--- config.mk ---
export PLATFORM = asap7
export DESIGN_NAME = inst_issue_flat
export DESIGN_NICKNAME = d
export VERILOG_FILES = /design/src/rtl/inst_issue_if.sv /design/src/rtl/inst_issue.sv /design/src/flat_wrapper.sv
export SDC_FILE = /design/constraint.sdc
export NUM_CORES = 1
export LEC_CHECK = 0
export BUFFER_PORTS_ARGS = -buffer_cell BUFx2_ASAP7_75t_R
export CORE_UTILIZATION = 30
export CORNER = TC
export DETAILED_ROUTE_END_ITERATION = 16
export GPL_TIMING_DRIVEN = 0
export HOLD_SLACK_MARGIN = 12.0
export SETUP_SLACK_MARGIN = 40.0
export SKIP_LAST_GASP = 1
export SLEW_MARGIN = 20
export SYNTH_ARGS = -nofsm -noshare
export SYNTH_HDL_FRONTEND = slang
export SYNTH_SLANG_ARGS = --single-unit
--- constraint.sdc ---
# times in ps, capacitances in fF
create_clock -name clk -period 400 [get_ports clk]
set_input_delay 20 -clock clk [delete_from_list [all_inputs] [get_ports clk]]
set_output_delay 20 -clock clk [all_outputs]
set_load 1 [all_outputs]
--- src/rtl/inst_issue_if.sv ---
// Instruction-issue bus between a controller and the inst_issue sequencer.
//   prog_v/prog_inst/prog_clr : program-buffer load and clear
//   start/hold                : run control (one-cycle start pulse, issue stall)
//   inst_v/inst               : registered instruction stream toward the PE decoders
//   busy/done                 : run status (done is a one-cycle pulse)
//   prog_cnt/prog_full        : program-buffer fill level
// Modport slave is the sequencer side, master the controller side.

`ifndef INST_WIDTH
`define INST_WIDTH 32
`endif

interface inst_issue_if #(
    parameter int unsigned DEPTH = 16
);
    logic                     prog_v;
    logic [`INST_WIDTH-1:0]   prog_inst;
    logic                     prog_clr;
    logic                     start;
    logic                     hold;
    logic                     inst_v;
    logic [`INST_WIDTH-1:0]   inst;
    logic                     busy;
    logic                     done;
    logic [$clog2(DEPTH):0]   prog_cnt;
    logic                     prog_full;

    modport master (
        output prog_v, prog_inst, prog_clr, start, hold,
        input  inst_v, inst, busy, done, prog_cnt, prog_full
    );

    modport slave (
        input  prog_v, prog_inst, prog_clr, start, hold,
        output inst_v, inst, busy, done, prog_cnt, prog_full
    );
endinterface

--- src/rtl/inst_issue.sv ---
// Program buffer plus issue sequencer. Instructions are loaded into a DEPTH-slot
// buffer, then on start each slot is issued inst[7:0]+1 times in order, followed by
// DRAIN idle cycles for the PE pipeline to write back, and a one-cycle done pulse.
// Ports:
//   clk  : clock, rising edge
//   rst  : synchronous active-high reset; aborts a run without a done pulse
//   bus  : inst_issue_if slave modport (program load, run control, issue stream)
// DEPTH must be a power of two >= 2; DRAIN must be >= 1.

`ifndef INST_WIDTH
`define INST_WIDTH 32
`endif

module inst_issue #(
    parameter int unsigned DEPTH = 16,
    parameter int unsigned DRAIN = 6
) (
    input logic         clk,
    input logic         rst,
    inst_issue_if.slave bus
);
    localparam int unsigned AW = $clog2(DEPTH);
    localparam int unsigned CW = AW + 1;
    localparam int unsigned DW = (DRAIN > 1) ? $clog2(DRAIN) : 1;
    localparam logic [DW-1:0] DrainLast = DW'(DRAIN - 1);

    typedef enum logic [1:0] {StIdle, StIssue, StDrain, StFin} state_e;

    logic [`INST_WIDTH-1:0] mem_q [DEPTH];

    state_e                 state_q;
    logic [CW-1:0]          pc_q;
    logic [7:0]             rpt_q;
    logic [CW-1:0]          len_q;
    logic [CW-1:0]          cnt_q;
    logic [DW-1:0]          drain_q;
    logic                   inst_v_q;
    logic [`INST_WIDTH-1:0] inst_q;
    logic                   busy_q;
    logic                   done_q;

    logic                   full;
    logic                   start_ok;
    logic                   clr_ok;
    logic                   wr_ok;
    logic                   issue_fire;
    logic [CW-1:0]          iss_pc;
    logic [CW-1:0]          iss_len;
    logic [CW-1:0]          iss_pc_nxt;
    logic [7:0]             iss_rpt;
    logic [7:0]             iss_rpt_nxt;
    logic [`INST_WIDTH-1:0] iss_word;
    logic                   iss_last_rpt;
    logic                   iss_final;

    always_comb begin
        full     = (cnt_q == CW'(DEPTH));
        // busy_q also covers the done cycle, so start there is ignored
        start_ok = bus.start && (state_q == StIdle) && !busy_q;
        clr_ok   = bus.prog_clr && !busy_q;
        wr_ok    = bus.prog_v && !busy_q && !full && !bus.prog_clr;

        // The accepted start edge already issues slot 0 so inst_v appears one cycle
        // later; pc/rpt therefore always point at the next word to issue.
        iss_pc       = (state_q == StIdle) ? '0 : pc_q;
        iss_rpt      = (state_q == StIdle) ? '0 : rpt_q;
        iss_len      = (state_q == StIdle) ? cnt_q : len_q;
        iss_word     = mem_q[iss_pc[AW-1:0]];
        iss_last_rpt = (iss_rpt == iss_word[7:0]);
        iss_pc_nxt   = iss_last_rpt ? iss_pc + CW'(1) : iss_pc;
        iss_rpt_nxt  = iss_last_rpt ? 8'd0 : iss_rpt + 8'd1;
        iss_final    = iss_last_rpt && (iss_pc == iss_len - CW'(1));

        issue_fire = (start_ok && (cnt_q != '0)) || ((state_q == StIssue) && !bus.hold);
    end

    // Buffer contents survive reset and prog_clr; only the count is cleared.
    always_ff @(posedge clk) begin
        if (wr_ok) begin
            mem_q[cnt_q[AW-1:0]] <= bus.prog_inst;
        end
    end

    always_ff @(posedge clk) begin
        if (rst) begin
            state_q  <= StIdle;
            pc_q     <= '0;
            rpt_q    <= '0;
            len_q    <= '0;
            cnt_q    <= '0;
            drain_q  <= '0;
            inst_v_q <= 1'b0;
            inst_q   <= '0;
            busy_q   <= 1'b0;
            done_q   <= 1'b0;
        end else begin
            inst_v_q <= 1'b0;
            done_q   <= 1'b0;
            if (done_q) begin
                busy_q <= 1'b0;
            end

            if (clr_ok) begin
                cnt_q <= '0;
            end else if (wr_ok) begin
                cnt_q <= cnt_q + CW'(1);
            end

            // Latch the length so a write in the start cycle does not extend the run.
            if (start_ok) begin
                busy_q <= 1'b1;
                len_q  <= cnt_q;
            end

            if (issue_fire) begin
                inst_q   <= iss_word;
                inst_v_q <= 1'b1;
                pc_q     <= iss_pc_nxt;
                rpt_q    <= iss_rpt_nxt;
                drain_q  <= '0;
                state_q  <= iss_final ? StDrain : StIssue;
            end else begin
                unique case (state_q)
                    StIdle: begin
                        if (start_ok) begin
                            state_q <= StFin;
                        end
                    end
                    StIssue: begin
                        // hold: inst_v drops, pc/rpt/inst stay put
                    end
                    StDrain: begin
                        if (drain_q == DrainLast) begin
                            state_q <= StFin;
                        end else begin
                            drain_q <= drain_q + DW'(1);
                        end
                    end
                    StFin: begin
                        done_q  <= 1'b1;
                        state_q <= StIdle;
                        pc_q    <= '0;
                        rpt_q   <= '0;
                        drain_q <= '0;
                    end
                    default: state_q <= StIdle;
                endcase
            end
        end
    end

    assign bus.inst_v    = inst_v_q;
    assign bus.inst      = inst_q;
    assign bus.busy      = busy_q;
    assign bus.done      = done_q;
    assign bus.prog_cnt  = cnt_q;
    assign bus.prog_full = full;
endmodule
--- src/flat_wrapper.sv ---
// flat-port wrapper written by rule: the top's interface ports become plain ports
module inst_issue_flat 
#(
    parameter int unsigned DEPTH = 16,
    parameter int unsigned DRAIN = 6
)
  (clk, rst, bus_prog_v, bus_prog_inst, bus_prog_clr, bus_start, bus_hold, bus_inst_v, bus_inst, bus_busy, bus_done, bus_prog_cnt, bus_prog_full);
  inst_issue_if #(.DEPTH(DEPTH)) bus_i ();
  input logic clk;
  input logic rst;
  input wire logic [$bits(bus_i.prog_v)-1:0] bus_prog_v;
  input wire logic [$bits(bus_i.prog_inst)-1:0] bus_prog_inst;
  input wire logic [$bits(bus_i.prog_clr)-1:0] bus_prog_clr;
  input wire logic [$bits(bus_i.start)-1:0] bus_start;
  input wire logic [$bits(bus_i.hold)-1:0] bus_hold;
  output wire logic [$bits(bus_i.inst_v)-1:0] bus_inst_v;
  output wire logic [$bits(bus_i.inst)-1:0] bus_inst;
  output wire logic [$bits(bus_i.busy)-1:0] bus_busy;
  output wire logic [$bits(bus_i.done)-1:0] bus_done;
  output wire logic [$bits(bus_i.prog_cnt)-1:0] bus_prog_cnt;
  output wire logic [$bits(bus_i.prog_full)-1:0] bus_prog_full;
  assign bus_i.prog_v = bus_prog_v;
  assign bus_i.prog_inst = bus_prog_inst;
  assign bus_i.prog_clr = bus_prog_clr;
  assign bus_i.start = bus_start;
  assign bus_i.hold = bus_hold;
  assign bus_inst_v = bus_i.inst_v;
  assign bus_inst = bus_i.inst;
  assign bus_busy = bus_i.busy;
  assign bus_done = bus_i.done;
  assign bus_prog_cnt = bus_i.prog_cnt;
  assign bus_prog_full = bus_i.prog_full;
  inst_issue #(.DEPTH(DEPTH), .DRAIN(DRAIN)) u_core (.clk(clk), .rst(rst), .bus(bus_i));
endmodule
==> results of run 1 <==
power breakdown:
part / switching [W] / internal, W / total, W / leakage [nW]
combinational: 0.000228 / 0.000279 / 0.000508 / 266
clock: 0.000635 / 0.000668 / 0.00130 / 20.5
sequential: 0.0000817 / 0.00189 / 0.00197 / 125
total: 0.000945 / 0.00284 / 0.00378 / 411
layout by cell type, fill, tap and decap left out, types with 28 or more instances in the layout:
cell / synthesis / final
INVx1: 78 / 75
AO221x1: 101 / 99
AO21x1: 734 / 732
OA21x2: 46 / 46
AND3x1: 75 / 75
NAND2x1: 48 / 46
BUFx2: 232 / 436
BUFx3: 9 / 56
DFFHQNx1: 575 / 575
AND2x2: 150 / 148
NOR2x1: 496 / 493
OR3x1: 41 / 40
BUFx16f: 0 / 28
OAI21x1: 38 / 38
critical path, cell delays in order (launching register included):
cell and delay (ps):
DFFHQNx1 65, BUFx6f 29, INVx4 11, BUFx12f 20, BUFx6f 20, AO21x1 22, OA222x2 32, OA221x2 39
OR3x1 31, OA211x2 38, AND5x2 39, BUFx6f 25, NOR3x2 15, AND4x1 33, AO21x1 16
through the flow:
| step | util (%) | power (W) | instances |
|---|---|---|---|
| global route | 34.46 | 0.003854 | 3420 |
| CTS | 34.28 | 0.003780 | 3409 |
| finish | 34.46 | 0.003782 | 3420 |
| floorplan | - | 0.002411 | 2750 |
| global placement | 31.63 | 0.002494 | 3148 |
| detailed placement | 31.63 | 0.002496 | 3148 |
kinds of logic after synthesis:
| logic type | share of synthesized area [%] |
|---|---|
| and+or+nand+nor | 20.30 |
| xor gates and xnor gates | 0.3551 |
| buffers and inverters | 6.128 |
| AOI/OAI and AO/OA | 27.33 |
| DFF | 45.88 |
area by class of cell:
cell class / count / area [um^2]
sequential: 575 / 167.7
inverter: 79 / 3.543
clock buffer: 50 / 12.57
timing repair buffer: 291 / 22.05
clock inverter: 7 / 1.254
fill: 5640 / 788.9
buffer: 250 / 22.19
tap: 321 / 9.360
multi-input combinational: 1847 / 176.2
worst max path at each step:
| stage | startpoint | to | slack [ps] | cells after the start |
|---|---|---|---|---|
| floorplan | u_core.state_q[1] | u_core.pc_q[4] | -25 | 12 |
| global placement | u_core.pc_q[0] | u_core.pc_q[4] | -72 | 13 |
| detailed placement | u_core.pc_q[0] | u_core.pc_q[4] | -72 | 13 |
| CTS | u_core.pc_q[0] | u_core.pc_q[2] | -56 | 13 |
| global route | u_core.pc_q[0] | u_core.pc_q[2] | -70 | 13 |
| finish | u_core.pc_q[0] | u_core.rpt_q[4] | -62 | 14 |
sequential cells by signal (all words and copies together), names as in the netlist:
signal,cells
u_core.pc_q,5
u_core.bus.busy,1
u_core.drain_q,3
u_core.bus.prog_cnt,5
u_core.bus.done,1
u_core.state_q,2
u_core.bus.inst,32
u_core.rpt_q,8
u_core.len_q,5
u_core.mem_q,512
u_core.bus.inst_v,1
what timing repair did:
action / CTS / global route
setup buffers: 18 / 9
gates cloned: 2 / 1
endpoints found under the setup margin: 165 / 221
hold endpoints to repair: 542 / 2
gates resized for setup: 97 / 45
hold buffers: 184 / 1
pin swaps: 17 / 8
per-layer routing:
metal  track usage (%)  vias to the layer above  part of all wire, %
M7                   0                        -                    0
M6                   0                        0                    0
M5               1.157                        0                  1.7
M4               2.654                      133                   11
M3               18.50                     1813                   46
M2               23.77                    15610                   41
M1                   -                    10060                    -
==> results.txt, run 1 <==
Number of cell rows -> 128
Hold Crit Depth -> 6
Die area -> 1362 um^2
DRC errors left -> 0
Worst Setup End Kind -> register
Max-slew violations -> 0
Worst slew pin tran -> 99.01 ps
Vias in the first global route -> 23550
Critical R2R Launch -> u_core.pc_q[0]
Via Count -> 27620
M3 WL -> 5121 um
Count leader, synth -> AO21x1
Critical path arrival -> 558 ps
Clock Path Buffers -> 3
FF-to-FF path depth -> 14
Share of cells above drive strength 1 -> 28.33%
Core area -> 1204 um^2
Primary FF master, synth -> DFFHQNx1
Routability Congestion -> 0.5877
Syn nets -> 2788
N_diodes -> 0
Gr ovfl total -> 0
Power density over cell area -> 9118 nW/um^2
Iteration count of the initial detailed-routing pass -> 4
Overall global routing resource usage -> 9.467%
P_leak -> 411.3 nW
MaxCap Viol Count -> 0
Initial DRC Count -> 606
TritonCTS clock tree -> done
Yosys top cell by area -> DFFHQNx1
Fmax -> 2.162 GHz
RSZ-0062 raised after global routing -> yes
Fin. Hold Viols -> 0
Hold_sp -> bus_prog_v
Setup tns final -> -863.5 ps
Worst-path fanout max -> 7
First-pass GRT wire length -> 15480 um
Final worst slack -> -62.45 ps
Drt total wl -> 11130 um
Antenna viol nets, final -> 0
Setup skew after layout -> 14.07 ps
Critical path class -> register to register
Clock-pin slew on the worst setup and hold paths -> 20 ps
Die width -> 36.90 um
Hold slack -> 18.78 ps
Hold endpoint -> u_core.bus.prog_cnt[1]
Clock Sinks -> 575
R2r setup slk -> -62 ps
H-tree depth -> 1
Most frequent cells after synthesis -> AO21x1 (734), DFFHQNx1 (575), NOR2x1 (496)
Worst slew margin -> 69.06%
Startpoint type of the worst setup path -> register
Largest net degree at the start of global routing -> 25
I/O Pins -> 79
FFs w/ async S/R, synth -> 0%
Sequential-to-total area share from yosys stat -> 45.88%
Synthesis Warnings -> 1
WL/cell -> 3.254 um
Worst reg2reg endpoint -> u_core.rpt_q[4]
Finish-stage setup viols -> 26
TritonCTS Buffers -> 31
Initial Utilization -> 30.36%
IO buf count -> 77
Peak VDD IR -> 4.564 mV
Tmin final -> 462.4 ps
M4 Wirelength -> 1237 um
Worst EP required -> 496 ps
Cell Area, Synth -> 365.4 um^2
Post-layout instance area -> 414.8 um^2
# nets final -> 3113
Syn_area_per_cell -> 0.1329 um^2
Detail Placement HPWL -> 7730 um
M2 Wirelength -> 4583 um
Yosys reg bits -> 575
Area grow syn2layout -> 13.51%
Post-Synthesis Cells -> 2750
Failing checks -> setup timing
CTS root buf -> BUFx8
Clock latency on the worst-skew pair -> 112 ps
Status -> complete, but fails checks
Hold Crit Class -> primary input to register
Distinct cells, synth -> 40
Vias per cell -> 8.075
Die Height -> 36.90 um
Placed Area -> 380.7 um^2
Final Cycle Share -> 115.6%
Top cells by area, synth -> DFFHQNx1 (46%), AO21x1 (18%), NOR2x1 (12%)
Place WS -> -71.80 ps
Share of the synthesized area in the top cell type -> 45.88%
No activity file was read; power rests on OpenSTA's default activity.
==> inputs of run 2 (changes only) <==
Settings changed: SETUP_SLACK_MARGIN 40.0 to unset.
==> run 2 against run 1 <==
  * The run still ends with setup timing unresolved
  * Sequential power about the same
  * Worst setup slack better by 7.6 ps
  * Global-route usage about the same
  * Cell count up 0.35%
  * Clock skew down 1.6 ps
  * Non-clock buffer count up 13
  * Maximum frequency up 1.7%
  * Critical endpoint is now u_core.pc_q[4]
==> results.txt, run 2 (same netlist as run 1, synthesis figures left out) <==
Status -> complete, but fails checks
Failing checks -> setup timing
Power density over cell area -> 9120 nW/um^2
Worst Setup End Kind -> register
Finish-stage setup viols -> 29
Clock-pin slew on the worst setup and hold paths -> 19 ps
Setup skew after layout -> 12.46 ps
Hold Crit Depth -> 6
Vias per cell -> 8.101
H-tree depth -> 1
I/O Pins -> 79
Die area -> 1362 um^2
Antenna viol nets, final -> 0
Overall global routing resource usage -> 9.473%
Final worst slack -> -54.89 ps
Initial DRC Count -> 641
Worst-path fanout max -> 8
Area grow syn2layout -> 14.00%
Worst EP required -> 495 ps
Clock Path Buffers -> 3
Iteration count of the initial detailed-routing pass -> 4
Via Count -> 27800
Drt total wl -> 11210 um
Initial Utilization -> 30.36%
Worst reg2reg endpoint -> u_core.pc_q[4]
Routability Congestion -> 0.5878
MaxCap Viol Count -> 0
CTS root buf -> BUFx8
# nets final -> 3125
Fmax -> 2.198 GHz
Vias in the first global route -> 23660
Critical R2R Launch -> u_core.state_q[1]
WL/cell -> 3.267 um
Clock Sinks -> 575
Die Height -> 36.90 um
Clock latency on the worst-skew pair -> 110 ps
Largest net degree at the start of global routing -> 27
Fin. Hold Viols -> 0
Largest stage delay, worst path -> 60 ps
Detail Placement HPWL -> 7670 um
Core area -> 1204 um^2
Commonest non-fill, non-tap cell in the layout -> AO21x1
Hold Crit Class -> primary input to register
Critical path's slowest cell -> DFFHQNx1
TritonCTS clock tree -> done
Startpoint type of the worst setup path -> register
Tmin final -> 454.9 ps
TritonCTS Buffers -> 30
Largest register FFs -> 512
P_leak -> 415.4 nW
Most frequent cells in the layout -> AO21x1 (732), DFFHQNx1 (575), NOR2x1 (493), BUFx2 (451), AND2x2 (148)
Crit path top cell by count -> BUFx6f
Gr ovfl total -> 0
Utilization after layout -> 34.61%
Worst slew pin tran -> 87.92 ps
First-pass GRT wire length -> 15540 um
Share of cells above drive strength 1 -> 28.51%
R2r setup slk -> -55 ps
Worst slew margin -> 72.52%
Critical path class -> register to register
FF-to-FF path depth -> 14
Hold_sp -> bus_prog_inst[0]
Max-slew violations -> 0
N_diodes -> 0
Peak VDD IR -> 4.656 mV
Final Cycle Share -> 113.7%
Die width -> 36.90 um
RSZ-0062 raised after global routing -> yes
DRC errors left -> 0
Number of cell rows -> 128
Crit-path cells -> BUFx3 -> NAND2x2 -> BUFx6f -> AND2x2 -> BUFx6f -> BUFx6f -> BUFx3 -> AO221x1 -> AND3x1 -> OA211x2 -> AND5x2 -> AND4x1 -> XNOR2x2 -> OAI22x1
IO buf count -> 77
Critical path arrival -> 550 ps
Hold endpoint -> u_core.mem_q[11][0]
Setup tns final -> -794.9 ps
==> run 2: cell count changes in the layout (fill, tap and decap cells not counted), moves of 4 or more <==
cell,delta
BUFx12f,+5
BUFx2,+15
BUFx10,-4
INVx5,+6
BUFx4f,-13
==> run 2: critical path: cells and delay by family (launching register included) <==
kind,cells,cell delay [ps]
AOI/OAI and AO/OA,3,80
xor gates and xnor gates,1,38
buffers and inverters,5,105
DFF,1,60
and+or+nand+nor,5,154
==> run 2: worst max-delay path by stage <==
stage | startpoint | endpoint | cells past startpoint
6_report | u_core.state_q[1] | u_core.pc_q[4] | 14
5_1_grt | u_core.state_q[1] | u_core.pc_q[4] | 14
4_1_cts | u_core.state_q[1] | u_core.pc_q[4] | 12
3_5_place_dp | u_core.state_q[1] | u_core.pc_q[4] | 12
3_3_place_gp | u_core.state_q[1] | u_core.pc_q[4] | 12
2_1_floorplan | u_core.state_q[1] | u_core.pc_q[4] | 12
==> run 2: routing by layer <==
metal | track usage [%] | vias up | wire (um)
M3 | 18.96 | 1817 | 5278
M4 | 2.614 | 122 | 1292
M2 | 23.52 | 15760 | 4483
M1 | - | 10090 | -
M5 | 0.8380 | 14 | 138
M7 | 0 | - | 0
M6 | 0.09996 | 0 | 21
==> run 2: through the flow <==
| step | worst slack, ps | cell area [um^2] | hold WS, ps | total power (W) | instances |
|---|---|---|---|---|---|
| 6_report | -54.89 | 416.6 | 15.94 | 0.003799 | 3432 |
| 5_1_grt | -60.95 | 416.6 | 12.99 | 0.003871 | 3432 |
| 4_1_cts | -50.08 | 412.6 | 12.37 | 0.003796 | 3416 |
| 3_5_place_dp | -69.24 | 380.5 | 52.05 | 0.002494 | 3148 |
| 3_3_place_gp | -70.71 | 380.5 | 51.61 | 0.002493 | 3148 |
| 2_1_floorplan | -25.06 | 365.5 | 28.20 | 0.002411 | 2750 |
==> run 2: repair_timing <==
action | 4_1_cts | 5_1_grt
pin swaps | 28 | 19
endpoints found under the hold margin | 538 | 1
setup buffers | 25 | 9
cloned | 2 | 7
gates resized for setup | 62 | 69
hold buffers | 185 | 1
endpoints found under the setup margin | 39 | 149
==> run 2: report_power, final <==
group,leakage (nW),total (W),switching [W],internal (W)
Clock,20.8,0.00131,0.000644,0.000662
Combinational,270,0.000523,0.000232,0.000291
Sequential,125,0.00197,0.0000822,0.00189
Total,415,0.00380,0.000958,0.00284
==> run 2: final cells by class <==
type | count | area (um^2)
flip-flops and latches | 575 | 167.7
multi-input cells | 1847 | 176.2
fillers | 5620 | 787.1
clock buffers | 42 | 12.06
repair buffers | 305 | 23.81
plain buffers | 249 | 21.94
clock inverters | 14 | 2.114
well taps | 321 | 9.360
inverters | 79 | 3.470
